[config.mk]
export PLATFORM = ihp-sg13g2
export DESIGN_NAME = ccta
export DESIGN_NICKNAME = d
export VERILOG_FILES = /design/src/rtl/ccta.sv
export SDC_FILE = /design/constraint.sdc
export NUM_CORES = 1
export LEC_CHECK = 0
export BUFFER_PORTS_ARGS = -buffer_cell sg13g2_buf_2
export CAP_MARGIN = 20
export CELL_PAD_IN_SITES_DETAIL_PLACEMENT = 1
export CELL_PAD_IN_SITES_GLOBAL_PLACEMENT = 2
export CORE_AREA = 20 20 83 86
export CTS_BUF_LIST = sg13g2_buf_4
export CTS_CLUSTER_SIZE = 4
export DETAILED_ROUTE_END_ITERATION = 16
export DIE_AREA = 0 0 103 106
export GPL_TIMING_DRIVEN = 0
export PLACE_DENSITY_LB_ADDON = 0.1
export SYNTH_ARGS = -nofsm -noshare
export SYNTH_HDL_FRONTEND = slang
export SYNTH_SLANG_ARGS = --single-unit
[constraint.sdc]
create_clock -name clk -period 1.57 [get_ports clk]
set_input_delay 0.157 -clock clk [delete_from_list [all_inputs] [get_ports clk]]
set_output_delay 0.157 -clock clk [all_outputs]
set_load 0.1 [all_outputs]
[src/rtl/ccta.sv]
// Registered conditional add/subtract stage: saturating A+B+C or clamped (A+B)-C.
// Optional input register stage under CCTA_INREG_EN (latency 2 instead of 1).
module ccta (
  input  logic       clk,
  input  logic       rst,
  input  logic [3:0] A,
  input  logic [3:0] B,
  input  logic [3:0] C,
  input  logic       ctrl,
  output logic [4:0] q
);

  localparam int unsigned OpW  = 4;
  localparam int unsigned SumW = 5;
  localparam int unsigned TotW = 6;
  localparam logic [SumW-1:0] SatMax = '1;

  logic [OpW-1:0]  op_a, op_b, op_c;
  logic            op_ctrl;
  logic [SumW-1:0] sum_c;
  logic [TotW-1:0] total_c;
  logic [SumW-1:0] q_d;
  logic [SumW-1:0] q_q;

`ifdef CCTA_INREG_EN
  logic [OpW-1:0] a_q, b_q, c_q;
  logic           ctrl_q;

  // Input capture stage; clears with the output so no stale operand survives reset.
  always_ff @(posedge clk or posedge rst) begin
    if (rst) begin
      a_q    <= '0;
      b_q    <= '0;
      c_q    <= '0;
      ctrl_q <= 1'b0;
    end else begin
      a_q    <= A;
      b_q    <= B;
      c_q    <= C;
      ctrl_q <= ctrl;
    end
  end

  assign op_a    = a_q;
  assign op_b    = b_q;
  assign op_c    = c_q;
  assign op_ctrl = ctrl_q;
`else
  assign op_a    = A;
  assign op_b    = B;
  assign op_c    = C;
  assign op_ctrl = ctrl;
`endif

  assign sum_c   = SumW'(op_a) + SumW'(op_b);
  assign total_c = TotW'(sum_c) + TotW'(op_c);

  // Widths are chosen so neither mode can wrap before the saturate/clamp decision.
  always_comb begin
    q_d = '0;
    if (op_ctrl) begin
      if (sum_c >= SumW'(op_c)) begin
        q_d = sum_c - SumW'(op_c);
      end
    end else begin
      if (total_c > TotW'(SatMax)) begin
        q_d = SatMax;
      end else begin
        q_d = total_c[SumW-1:0];
      end
    end
  end

  always_ff @(posedge clk or posedge rst) begin
    if (rst) begin
      q_q <= '0;
    end else begin
      q_q <= q_d;
    end
  end

  assign q = q_q;

endmodule

[ihp-sg13g2_excerpts/config.mk]
# Some lines of ihp-sg13g2/config.mk
# The design's config.mk overrides what is set with ?=.
export DONT_USE_CELLS += \
sg13g2_lgcp_1 \
sg13g2_sighold \
sg13g2_slgcp_1 \
sg13g2_dfrbp_2
export IO_PLACER_V ?= Metal2
export IO_PLACER_H ?= Metal3
export MIN_ROUTING_LAYER    ?= Metal2
export MAX_ROUTING_LAYER    ?= Metal5
[ihp-sg13g2_excerpts/tech.lef]
# Some lines of ihp-sg13g2/lef/sg13g2_tech.lef
LAYER Metal1
  TYPE ROUTING ;
  DIRECTION HORIZONTAL ;
  PITCH 0.42 ;
  WIDTH 0.16 ;
END Metal1
LAYER Metal2
  TYPE ROUTING ;
  DIRECTION VERTICAL ;
  PITCH 0.48 ;
  WIDTH 0.20 ;
END Metal2
LAYER Metal3
  TYPE ROUTING ;
  DIRECTION HORIZONTAL ;
  PITCH 0.42 ;
  WIDTH 0.20 ;
END Metal3
LAYER Metal4
  TYPE ROUTING ;
  DIRECTION VERTICAL ;
  PITCH 0.48 ;
  WIDTH 0.20 ;
END Metal4
LAYER Metal5
  TYPE ROUTING ;
  DIRECTION HORIZONTAL ;
  PITCH 0.42 ;
  WIDTH 0.20 ;
END Metal5
# Some lines of ihp-sg13g2/lef/sg13g2_stdcell.lef
SITE CoreSite
  CLASS CORE ;
  SIZE 0.48 BY 3.78 ;
END CoreSite
[ihp-sg13g2_excerpts/setRC.tcl]
# Some lines of ihp-sg13g2/setRC.tcl
# kohm/um and pF/um, for estimates until the routed wires are extracted.
set_layer_rc -layer Metal2 -resistance 2.53519E-03 -capacitance 1.69121E-04
set_layer_rc -layer Metal3 -resistance 1.54329E-03 -capacitance 1.82832E-04
set_layer_rc -layer Metal4 -resistance 6.31424E-04 -capacitance 1.66454E-04
set_layer_rc -layer Metal5 -resistance 6.84051E-04 -capacitance 8.57431E-05
set_wire_rc -signal -resistance 2.07259E-03 -capacitance 1.73072E-04
set_wire_rc -clock -resistance 2.48603E-03 -capacitance 1.44812E-04
[ihp-sg13g2_excerpts/cells.lib]
/* An excerpt, not the whole library; the values are those that the flow read. It holds, for a
   selection of cell families, the type with the most instances after synthesis of run 1. Some cells
   of the worst setup path after layout of run 1 are included. Some of that path's arcs have their
   delay table, with only the index points near the path's slews and loads. Everything else is left
   out. */
/* ihp-sg13g2/lib/sg13g2_stdcell_typ_1p20V_25C.lib */
library (sg13g2_stdcell_typ_1p20V_25C) {
  delay_model : table_lookup;
  capacitive_load_unit (1,pf);
  leakage_power_unit : "1pW";
  time_unit : "1ns";
  voltage_unit : "1V";
  nom_temperature : 25;
  nom_voltage : 1.2;
  operating_conditions (sg13g2_stdcell_typ_1p20V_25C) {
    process : 1;
    temperature : 25;
    voltage : 1.2;
  }
  lu_table_template (TIMING_DELAY_7x7ds1) {
    variable_1 : input_net_transition;
    variable_2 : total_output_net_capacitance;
  }
  cell (sg13g2_a21oi_1) {
    area : 9.072;
    pin (Y) {
      direction : "output";
      function : "!((A1*A2)+B1)";
      timing () {
        related_pin : "A2";
        timing_sense : negative_unate;
        timing_type : combinational;
        cell_fall (TIMING_DELAY_7x7ds1) {
          index_1 ("0.174, 0.3294, 0.6408");
          index_2 ("0.001, 0.0234, 0.039");
          values ( \
            "0.0914559, 0.207923, 0.275062", \
            "0.117786, 0.261257, 0.336195", \
            "0.153592, 0.344823, 0.436272" \
          );
        }
      }
    }
    pin (A1) {
      direction : "input";
      capacitance : 0.00301392;
    }
    pin (A2) {
      direction : "input";
      capacitance : 0.00304949;
    }
    pin (B1) {
      direction : "input";
      capacitance : 0.00287829;
    }
  }
  cell (sg13g2_nand2_1) {
    area : 7.2576;
    cell_leakage_power : 81.2456;
    pin (Y) {
      direction : "output";
      function : "!(A*B)";
    }
    pin (A) {
      direction : "input";
      capacitance : 0.00288593;
    }
    pin (B) {
      direction : "input";
      capacitance : 0.00297812;
    }
  }
  cell (sg13g2_nand2b_1) {
    area : 9.072;
    pin (Y) {
      direction : "output";
      function : "!(!A_N*B)";
      timing () {
        related_pin : "A_N";
        timing_sense : positive_unate;
        timing_type : combinational;
        cell_rise (TIMING_DELAY_7x7ds1) {
          index_1 ("0.174, 0.3294, 0.6408");
          index_2 ("0.001, 0.0234, 0.039");
          values ( \
            "0.106475, 0.173123, 0.216762", \
            "0.136113, 0.205001, 0.248552", \
            "0.176159, 0.251246, 0.294552" \
          );
        }
      }
    }
    pin (A_N) {
      direction : "input";
      capacitance : 0.00224218;
    }
    pin (B) {
      direction : "input";
      capacitance : 0.00302537;
    }
  }
  cell (sg13g2_nor2_1) {
    area : 7.2576;
    cell_leakage_power : 82.9235;
    pin (Y) {
      direction : "output";
      function : "!(A+B)";
    }
    pin (A) {
      direction : "input";
      capacitance : 0.00304068;
    }
    pin (B) {
      direction : "input";
      capacitance : 0.00291906;
    }
  }
  cell (sg13g2_nor3_1) {
    area : 9.072;
    pin (Y) {
      direction : "output";
      function : "!(A+B+C)";
      timing () {
        related_pin : "A";
        timing_sense : negative_unate;
        timing_type : combinational;
        cell_rise (TIMING_DELAY_7x7ds1) {
          index_1 ("0.174, 0.3294");
          index_2 ("0.001, 0.0234");
          values ( \
            "0.117871, 0.324683", \
            "0.138629, 0.36402" \
          );
        }
      }
    }
    pin (A) {
      direction : "input";
      capacitance : 0.00301098;
    }
    pin (B) {
      direction : "input";
      capacitance : 0.00302226;
    }
    pin (C) {
      direction : "input";
      capacitance : 0.00289876;
    }
  }
  cell (sg13g2_o21ai_1) {
    area : 9.072;
    cell_leakage_power : 126.64;
    pin (Y) {
      direction : "output";
      function : "!((A1+A2)*B1)";
      timing () {
        related_pin : "A2";
        timing_sense : negative_unate;
        timing_type : combinational;
        cell_rise (TIMING_DELAY_7x7ds1) {
          index_1 ("0.0186, 0.0966");
          index_2 ("0.001, 0.0234");
          values ( \
            "0.0584838, 0.216364", \
            "0.0878974, 0.251992" \
          );
        }
      }
    }
    pin (A1) {
      direction : "input";
      capacitance : 0.00337155;
    }
    pin (A2) {
      direction : "input";
      capacitance : 0.0033406;
    }
    pin (B1) {
      direction : "input";
      capacitance : 0.00320963;
    }
  }
  cell (sg13g2_xnor2_1) {
    area : 14.5152;
    cell_leakage_power : 194.767;
    pin (Y) {
      direction : "output";
      function : "!(A^B)";
    }
    pin (A) {
      direction : "input";
      capacitance : 0.00562179;
    }
    pin (B) {
      direction : "input";
      capacitance : 0.00508831;
    }
  }
}
Yosys cells after proc, flatten, opt, wreduce, memory -nomap -nowiden
Cells that the tools add are included.
Storage, ports and cells
  bits in registers: 5
  output and inout bits: 5
  word-level logic and storage cells: 9
Operators by class
  add/subtract/negate cells: 3
  magnitude comparators: 2
  muxes and demuxes: 3
Operators by type and width (number)
  2-to-1 mux 5 bit: 3
  adder 5 x 4 -> 6 bit: 1
  > comparator 6 x 5 -> 1 bit (second input constant): 1
  adder 4 x 4 -> 5 bit: 1
  greater-or-equal comparator 5 x 4 -> 1 bit: 1
  subtractor 5 x 4 -> 5 bit: 1

Depth between registers and ports, before layout
Gate-level depths: netlist of run 1.
  depth in word-level cells: 5
  mapped depth: 10
  gate-level depth less buffers: 8

Worst setup path before layout of run 1
Ideal clock, no wire load.
  path type: input to register
  from: input port A[0]
  to: register q_q[3], in the netlist q[3]
  setup time: 0.138 ns
  arrival: 1.326 ns
  setup slack: 0.106 ns
  stages: 9
  cell sequence: buf_8 -> and3_1 -> o21ai_1 -> xor2_1 -> a21oi_2 -> or2_1 -> a221oi_1 -> o21ai_1 -> a221oi_1
Between the ends
  longest elaborated chain between the ends: 5
  elaborated cells on any way between the ends: 8
  those cells by class: add/sub (3); order compare (2); mux (3)
RTL lines
  start: declaration: RTL line 6  | input logic [3:0] A,
  adder 4 x 4 -> 5 bit (*): RTL line 55  | assign sum_c = SumW'(op_a) + SumW'(op_b);
  adder 5 x 4 -> 6 bit: RTL line 56  | assign total_c = TotW'(sum_c) + TotW'(op_c);
  > comparator 6 x 5 -> 1 bit: RTL line 66  | if (total_c > TotW'(SatMax)) begin
  2-to-1 mux 5 bit: RTL line 66
  2-to-1 mux 5 bit (*): RTL line 61  | if (op_ctrl) begin
  via q_d[3]: RTL line 22  | logic [SumW-1:0] q_d;
  end signal: assignment: RTL line 78  | q_q <= q_d;
  end: declaration: RTL line 23  | logic [SumW-1:0] q_q;
Mark *: on every way through the listed nets, which the timed path passes. The rest lies on a longest branch.

Worst setup path after layout of run 1
  from: input port B[0]
  to: register q_q[3], in the netlist q[3]
Between the ends
  longest elaborated chain between the ends: 5
  elaborated cells on any way between the ends: 8
  those cells by class: add/sub (3); order compare (2); mux (3)
RTL lines
  start: declaration: RTL line 7  | input logic [3:0] B,
  adder 4 x 4 -> 5 bit (*): RTL line 55
  adder 5 x 4 -> 6 bit: RTL line 56
  > comparator 6 x 5 -> 1 bit: RTL line 66
  2-to-1 mux 5 bit: RTL line 66
  2-to-1 mux 5 bit (*): RTL line 61
  via q_d[3]: RTL line 22
Marked as above.

Cells and area after synthesis of run 1, for the excerpt's cell types
Cells by type
  o21ai_1: number 17, total area 154.2 um^2
  nand2_1: number 10, total area 72.6 um^2
  xnor2_1: number 9, total area 130.6 um^2
  nor2_1: number 7, total area 50.8 um^2
  a21oi_1: number 6, total area 54.4 um^2
  nand2b_1: number 3, total area 27.2 um^2
  nor3_1: number 2, total area 18.1 um^2
  other types (22): number 50, total area 749.3 um^2
  all cells: number 104, total area 1257.3 um^2

Slew, load and delay along the final worst setup path of run 1
Extracted parasitics: loads include the wires, and delays are computed at the effective capacitance, not at the whole load.
Start of the path
  path type: input to register
  input arrival: 0.1570 ns
Arcs
  buf_2: arc A to X, transitions fall to fall, wire delay to the input 0.0000 ns, slew at the input 0.0001 ns, fanout 8, load capacitance 0.0340 pF, arc delay 0.0962 ns
  and3_1: arc C to X, transitions fall to fall, wire delay to the input 0.0003 ns, slew at the input 0.0635 ns, fanout 1, load capacitance 0.0047 pF, arc delay 0.1009 ns
  o21ai_1: arc A2 to Y, transitions fall to rise, wire delay to the input 0.0000 ns, slew at the input 0.0273 ns, fanout 3, load capacitance 0.0160 pF, arc delay 0.1675 ns
  a21oi_1: arc A2 to Y, transitions rise to fall, wire delay to the input 0.0002 ns, slew at the input 0.1857 ns, fanout 3, load capacitance 0.0151 pF, arc delay 0.1678 ns
  xnor2_1: arc A to Y, transitions fall to fall, wire delay to the input 0.0002 ns, slew at the input 0.1197 ns, fanout 7, load capacitance 0.0300 pF, arc delay 0.2376 ns
  nor3_1: arc A to Y, transitions fall to rise, wire delay to the input 0.0003 ns, slew at the input 0.1936 ns, fanout 3, load capacitance 0.0127 pF, arc delay 0.2300 ns
  nand2b_1: arc A_N to Y, transitions rise to rise, wire delay to the input 0.0001 ns, slew at the input 0.1971 ns, fanout 1, load capacitance 0.0040 pF, arc delay 0.1200 ns
  a221oi_1: arc B1 to Y, transitions rise to fall, wire delay to the input 0.0000 ns, slew at the input 0.0459 ns, fanout 1, load capacitance 0.0034 pF, arc delay 0.0671 ns
  a221oi_1: arc C1 to Y, transitions fall to rise, wire delay to the input 0.0000 ns, slew at the input 0.0733 ns, fanout 1, load capacitance 0.0055 pF, arc delay 0.1149 ns
At the end point
  arrival: 1.4603 ns
  required time: 1.5764 ns
  setup slack: 0.1160 ns

==> summary.md, run 1 <==
| Metric | Value |
|---|---|
| Commonest cells after routing, fill and taps aside | buf_2, o21ai_1, nand2_1 |
| Antenna cell count | 0 |
| Cell Count, Final, Fillers Out | between 100 and 150 |
| Stages on worst setup path | 9 |
| Metal3 WL | ~1.1 mm |
| Initial antenna violation count | 0 |
| WP buf/inv | 1 |
| # rows | 16 |
| Worst ir drop on vdd | 2.22 mV |
| Comb pwr share | about half |
| Endpoints failing setup | 0 |
| Share of cells above drive strength 1 | between 20% and 30% |
| Crit end category | flip-flop |
| Via Count | just under 800 |
| Io pins | 20 |
| Most common cell after layout, fill and taps aside | buf_2 |
| Critical path class | primary input to flip-flop |
| Reg power frac | roughly a third |
| Max-Slew Margin vs Limit | between 80% and 90% |
| HP Class | primary input to flip-flop |
| Drt wl/cell | between 20 and 25 um |
| Synth area leaders | dfrbpq_1, o21ai_1, xnor2_1, nand2_1, a221oi_1 |
| CTS Root Cell | buf_4 |
| Via density | between 5 and 6 |
| Critical path, cell by cell | buf_2 -> and3_1 -> o21ai_1 -> a21oi_1 -> xnor2_1 -> nor3_1 -> nand2b_1 -> a221oi_1 -> a221oi_1 |
| Clock transition at the registers of the reported paths | roughly 0.030 ns |
| Status | complete, no violations |
| Crit path largest cell delay | approximately 0.24 ns |
| Synth area leader | dfrbpq_1 |
| Vias in the first global route | roughly 840 |
| Synth-to-Final Area Change | 20.9% |
| Final period utilization | ~93% |
| Die H | around 110 um |
| Crit start category | primary input |
| H-tree levels | 1 |
| N_taps | 0 |
| Pwr Density | 421 nW/um^2 |
| Slew Limit Fails | 0 |
| Routed wire length | 2.86 mm |
| Num CTS Buffers | 3 |
| RSZ-0062 raised after global routing | no |
| Detail Placement HPWL | 2.28 mm |
| Syn nets | between 100 and 150 |
| Area of the die | ~11000 um^2 |
| Syn Area/Cell | approximately 12 um^2 |
| Worst setup path start | B[0] |
| Internal power | about 0.00038 W |
| Max reg flops | 5 |
| Syn Inst Count | roughly 100 |
| Tightest Pin Transition | 0.275 ns |
| Core outline area | between 3000 and 4000 um^2 |
| Top sig layer | Metal4 |
| Crit-path leading delay family | compound AO/OA/AOI/OAI gates |
| CP arrival | approximately 1.5 ns |
| LEAKAGE | ~130 nW |
| ANT nets after route | 0 |
| Seq cells post-synth | 5 |
| Resize count post-CTS | 0 |
| Crit-path slowest cell | xnor2_1 |
| Congestion Overflow GR | 0 |
| Register area share after synthesis | roughly 19% |
| Initial core utilization | between 30% and 40% |
| Switching share of power | around two fifths |
| Max-fanout violation count | 0 |
| Critical path required time | ~1.6 ns |
| Most repeated library cell on the critical path | a221oi_1 |
| P_sw | 0.000257 W |
| First-pass GRT wire length | 4.84 mm |
| # fillers | 300 |
| Top-area cell type share of the netlist area | approximately a fifth |
| Final hold vios | 0 |
| FMAX | between 0.6 and 0.7 GHz |
| Gr usage total | approximately 3.8% |
| Core Util, Final | ~40% |
| Tmin final | roughly 1.5 ns |
| Placed cells | 122 |
| Clk buf depth | 2 |
| Horiz. Die Dim | around 100 um |
| Total Nets Final | about 150 |
| Register area | 245 um^2 |
| Worst setup path endpoint | q[3]$_DFF_PP0_ |
| Warnings, synthesis | 1 |
| IO Port Bufs | 17 |
| CTS tree | done |
| DRT iter0 DRCs | 38 |
| Wire length on Metal2 | 1.72 mm |
| DRC | 0 |
| Clock Power Share | 16.5% |
| Maximum capacitance violations | 0 |
| TritonCTS Sinks | 5 |
| Largest net degree at the start of global routing | 9 |
| Number of detailed-route iterations in the first pass | 4 |
| Gp weighted congestion | approximately 0.5 |
| Worst-path fanout max | 8 |
| Cell variety after synth | 29 |
| Area of the multi-input gates | between 900 and 1000 um^2 |
| WL Metal4 | ~23 um |
| Synthesized area | around 1300 um^2 |
[power groups by stage]
stage | Clock (W) | Combinational [W] | Sequential, W
after floorplan | 0 | 0.000139 | 0.000315
after global placement | 0 | 0.000305 | 0.000214
after detailed placement | 0 | 0.000310 | 0.000214
after CTS | 0.000105 | 0.000323 | 0.000213
after global routing | 0.000113 | 0.000349 | 0.000214
final | 0.000105 | 0.000322 | 0.000213
[area by class of cell]
class / count / share of cell area (%)
Buffer: 3 / 2.98
Clock buffer: 3 / 2.86
Clock inverter: 1 / 0.358
Inverter: 7 / 2.51
Multi-Input combinational cell: 89 / 61.1
Sequential cell: 5 / 16.1
Timing Repair Buffer: 24 / 14.1
[kinds of logic (layout without fill, tap and decap cells)]
| group | after synthesis | after routing | share of synthesized area [%] |
|---|---|---|---|
| buffers and inverters | 10 | 38 | 6.64 |
| AO/OA/AOI/OAI | 34 | 34 | 28.1 |
| XOR/XNOR | 12 | 12 | 13.9 |
| flip-flops | 5 | 5 | 19.5 |
| AND/OR/NAND/NOR | 43 | 43 | 31.9 |
[cells in the mapped netlist]
cell type  number
buf_1           1
nand3b_1        3
and3_1          1
nor2_2          1
nand3_1         4
xor2_1          3
a22oi_1         2
o21ai_1        17
or3_2           1
inv_1           7
buf_4           1
xnor2_1         9
dfrbpq_1        5
nor2b_1         1
a21o_1          4
a21oi_2         1
nor3_1          2
and2_1          3
nor4_1          1
nor2_1          7
or2_1           3
or3_1           1
nand2_1        10
nand4_1         1
a21oi_1         6
nand2b_1        3
buf_8           1
nor4_2          1
a221oi_1        4
[how the worst min path moves through the flow]
stage,from,end,cells after the start
after detailed placement,ctrl,q[4]$_DFF_PP0_,2
after global placement,C[3],q[3]$_DFF_PP0_,2
after floorplan,C[3],q[3]$_DFF_PP0_,1
final,ctrl,q[4]$_DFF_PP0_,2
after CTS,ctrl,q[4]$_DFF_PP0_,2
after global routing,ctrl,q[4]$_DFF_PP0_,2
[layer usage]
layer   vias up  global-route usage, %
Metal3        6                   5.10
Metal4        0                      0
Metal1      426                      -
Metal2      351                   10.9
Metal5        -                      0
[metrics by stage]
step                setup WS (ns)  cell area (um^2)  TNS [ns]  hold WS, ns  power (W)
global placement           -0.196              1410    -0.666        0.377   0.000518
detailed placement         -0.195              1420    -0.702        0.319   0.000524
finish                      0.116              1520         0        0.149   0.000640
CTS                         0.101              1520         0        0.156   0.000641
global route               0.0143              1520         0        0.162   0.000676
floorplan                   0.106              1260         0        0.240   0.000454
[repair_timing]
| action | CTS | global route |
|---|---|---|
| endpoints found under the hold margin | 0 | 0 |
| setup buffers | 6 | 0 |
| hold buffers | 0 | 0 |
| endpoints found under the setup margin | 2 | 0 |
Power figures use the tool's default switching activity.
==> run 2, diff against run 1 <==
--- a/config.mk
+++ b/config.mk
@@ -16,6 +16,7 @@
 export DIE_AREA = 0 0 103 106
 export GPL_TIMING_DRIVEN = 0
 export PLACE_DENSITY_LB_ADDON = 0.1
+export SETUP_SLACK_MARGIN = 0.4
 export SYNTH_ARGS = -nofsm -noshare
 export SYNTH_HDL_FRONTEND = slang
 export SYNTH_SLANG_ARGS = --single-unit
==> run 2 against run 1 <==
Effect of this change:
- core utilization grew 5.8 points
- clock-buffer cell count stayed put
- clock power about the same
- highest routed layer unchanged
- fmax rose by 6.0%
- total power rose by 5.7%
==> summary.md, run 2 (synthesis results as in run 1) <==
| Metric | Value |
|---|---|
| Congestion Overflow GR | 0 |
| WL Metal4 | around 26 um |
| Worst-path fanout max | 8 |
| Max-fanout violation count | 0 |
| CP arrival | roughly 1.4 ns |
| Clock Power Share | 15.0% |
| Metal3 WL | between 1 and 1.5 mm |
| Number of detailed-route iterations in the first pass | 4 |
| TritonCTS Sinks | 5 |
| DRT iter0 DRCs | 23 |
| Area of the die | 10900 um^2 |
| Worst ir drop on vdd | about 1.1 mV |
| # rows | 16 |
| Max-Slew Margin vs Limit | 90.2% |
| RSZ-0062 raised after global routing | yes |
| Antenna cell count | 0 |
| N_taps | 0 |
| Core outline area | 3770 um^2 |
| Io pins | 20 |
| Crit start category | primary input |
| Die H | ~110 um |
| Maximum capacitance violations | 0 |
| P_sw | between 0.0002 and 0.0003 W |
| Synth-to-Final Area Change | 38.2% |
| Detail Placement HPWL | between 2 and 2.5 mm |
| Wire length on Metal2 | around 1.8 mm |
| FMAX | roughly 0.73 GHz |
| Total power | slightly below 0.0007 W |
| HP Class | primary input to flip-flop |
| ANT nets after route | 0 |
| Tmin final | ~1.4 ns |
| Final WS setup | a little under 0.2 ns |
| Clk buf depth | 2 |
| Drt wl/cell | 21.5 um |
| Routed wire length | 3.06 mm |
| # fillers | 296 |
| First-pass GRT wire length | a little over 5 mm |
| DRC | 0 |
| H-tree levels | 1 |
| Slew Limit Fails | 0 |
| Pre-CTS setup slack | -0.234 ns |
| Share of cells above drive strength 1 | between 20% and 30% |
| Gr usage total | under 10% |
| CTS tree | done |
| Largest net degree at the start of global routing | 9 |
| Initial antenna violation count | 0 |
| Initial core utilization | 33.3% |
| Crit end category | flip-flop |
| Cts hold-fix bufs | 0 |
| Via Count | between 800 and 900 |
| Switching share of power | between 30% and 40% |
| Final period utilization | just under 90% |
| Pwr Density | 389 nW/um^2 |
| Total Nets Final | approximately 160 |
| IO Port Bufs | 17 |
| Endpoints failing setup | 0 |
| Commonest cells after routing, fill and taps aside | o21ai_1, buf_2, buf_1 |
| Final hold vios | 0 |
| Horiz. Die Dim | 103 um |
| Gp weighted congestion | between 0.4 and 0.5 |
| CTS Root Cell | buf_4 |
| Most common cell after layout, fill and taps aside | o21ai_1 |
| Via density | approximately 5.8 |
| Internal power | ~0.0004 W |
| Comb pwr share | a little over half |
| Critical path class | primary input to flip-flop |
| Reg power frac | 31.4% |
| Clock transition at the registers of the reported paths | 0.03 ns |
| Critical path required time | between 1.5 and 2 ns |
| Tightest Pin Transition | about 0.25 ns |
| Num CTS Buffers | 3 |
| Status | complete, no violations |
| LEAKAGE | about 120 nW |
| Vias in the first global route | approximately 900 |
| Max reg flops | 5 |
==> run 2: cell count changes in the layout (fill, tap and decap cells not counted), sizes merged <==
| cell | previous run | this run |
|---|---|---|
| buf | 30 | 40 |
==> run 2: cell type report <==
class,count,area (um^2),area share [%]
sequential,5,245,14.1
timing repair buffer,34,392,22.5
buffer,3,67.1,3.86
clock inverter,1,5.44,0.313
inverter,7,38.1,2.19
clock buffer,3,43.5,2.51
multi-input combinational,89,947,54.5
==> run 2: layer usage <==
metal	track usage (%)	up-vias	share of wire (%)
Metal5	0	-	0
Metal4	0	0	0.85
Metal3	5.73	10	41
Metal2	11.2	368	58
Metal1	-	449	-
==> run 2: what timing repair did <==
item	CTS	global route
pin swaps	17	2
resized for setup	9	2
setup buffers	14	2
endpoints found under the setup margin	5	5
==> run 2: critical path: stages <==
cell      delay [ns]
buf_16          0.06
and3_1          0.08
o21ai_1         0.16
buf_1           0.12
a21oi_2         0.08
xnor2_1         0.20
nor3_1          0.22
nor2_1          0.07
a221oi_1        0.18
a221oi_1        0.07
==> run 2: worst paths after layout <==
path                       cells after the start  slack (ns)  from             end
max in group asynchronous                      2        1.25   rst  q[4]$_DFF_PP0_
worst min-delay path                           2        0.15  ctrl  q[4]$_DFF_PP0_
min in group asynchronous                      2        0.29   rst  q[2]$_DFF_PP0_
worst max-delay path                          10        0.20  A[0]  q[3]$_DFF_PP0_
==> run 2: power groups by stage <==
stage	Sequential (W)	Clock (W)	Combinational, W
floorplan	0.000315	0	0.000139
global placement	0.000214	0	0.000304
detailed placement	0.000214	0	0.000311
CTS	0.000213	0.000104	0.000353
global route	0.000214	0.000110	0.000390
finish	0.000212	0.000102	0.000362
==> run 2: per-stage QoR <==
| stage | TNS (ns) | utilization, % | hold slack (ns) | cell area, um^2 | cells |
|---|---|---|---|---|---|
| floorplan | 0 | - | 0.240 | 1260 | 104 |
| global placement | -0.714 | 37.4 | 0.378 | 1410 | 121 |
| detailed placement | -0.865 | 37.6 | 0.315 | 1420 | 122 |
| CTS | 0 | 45.5 | 0.154 | 1720 | 140 |
| global route | 0 | 46.1 | 0.172 | 1740 | 142 |
| finish | 0 | 46.1 | 0.150 | 1740 | 142 |
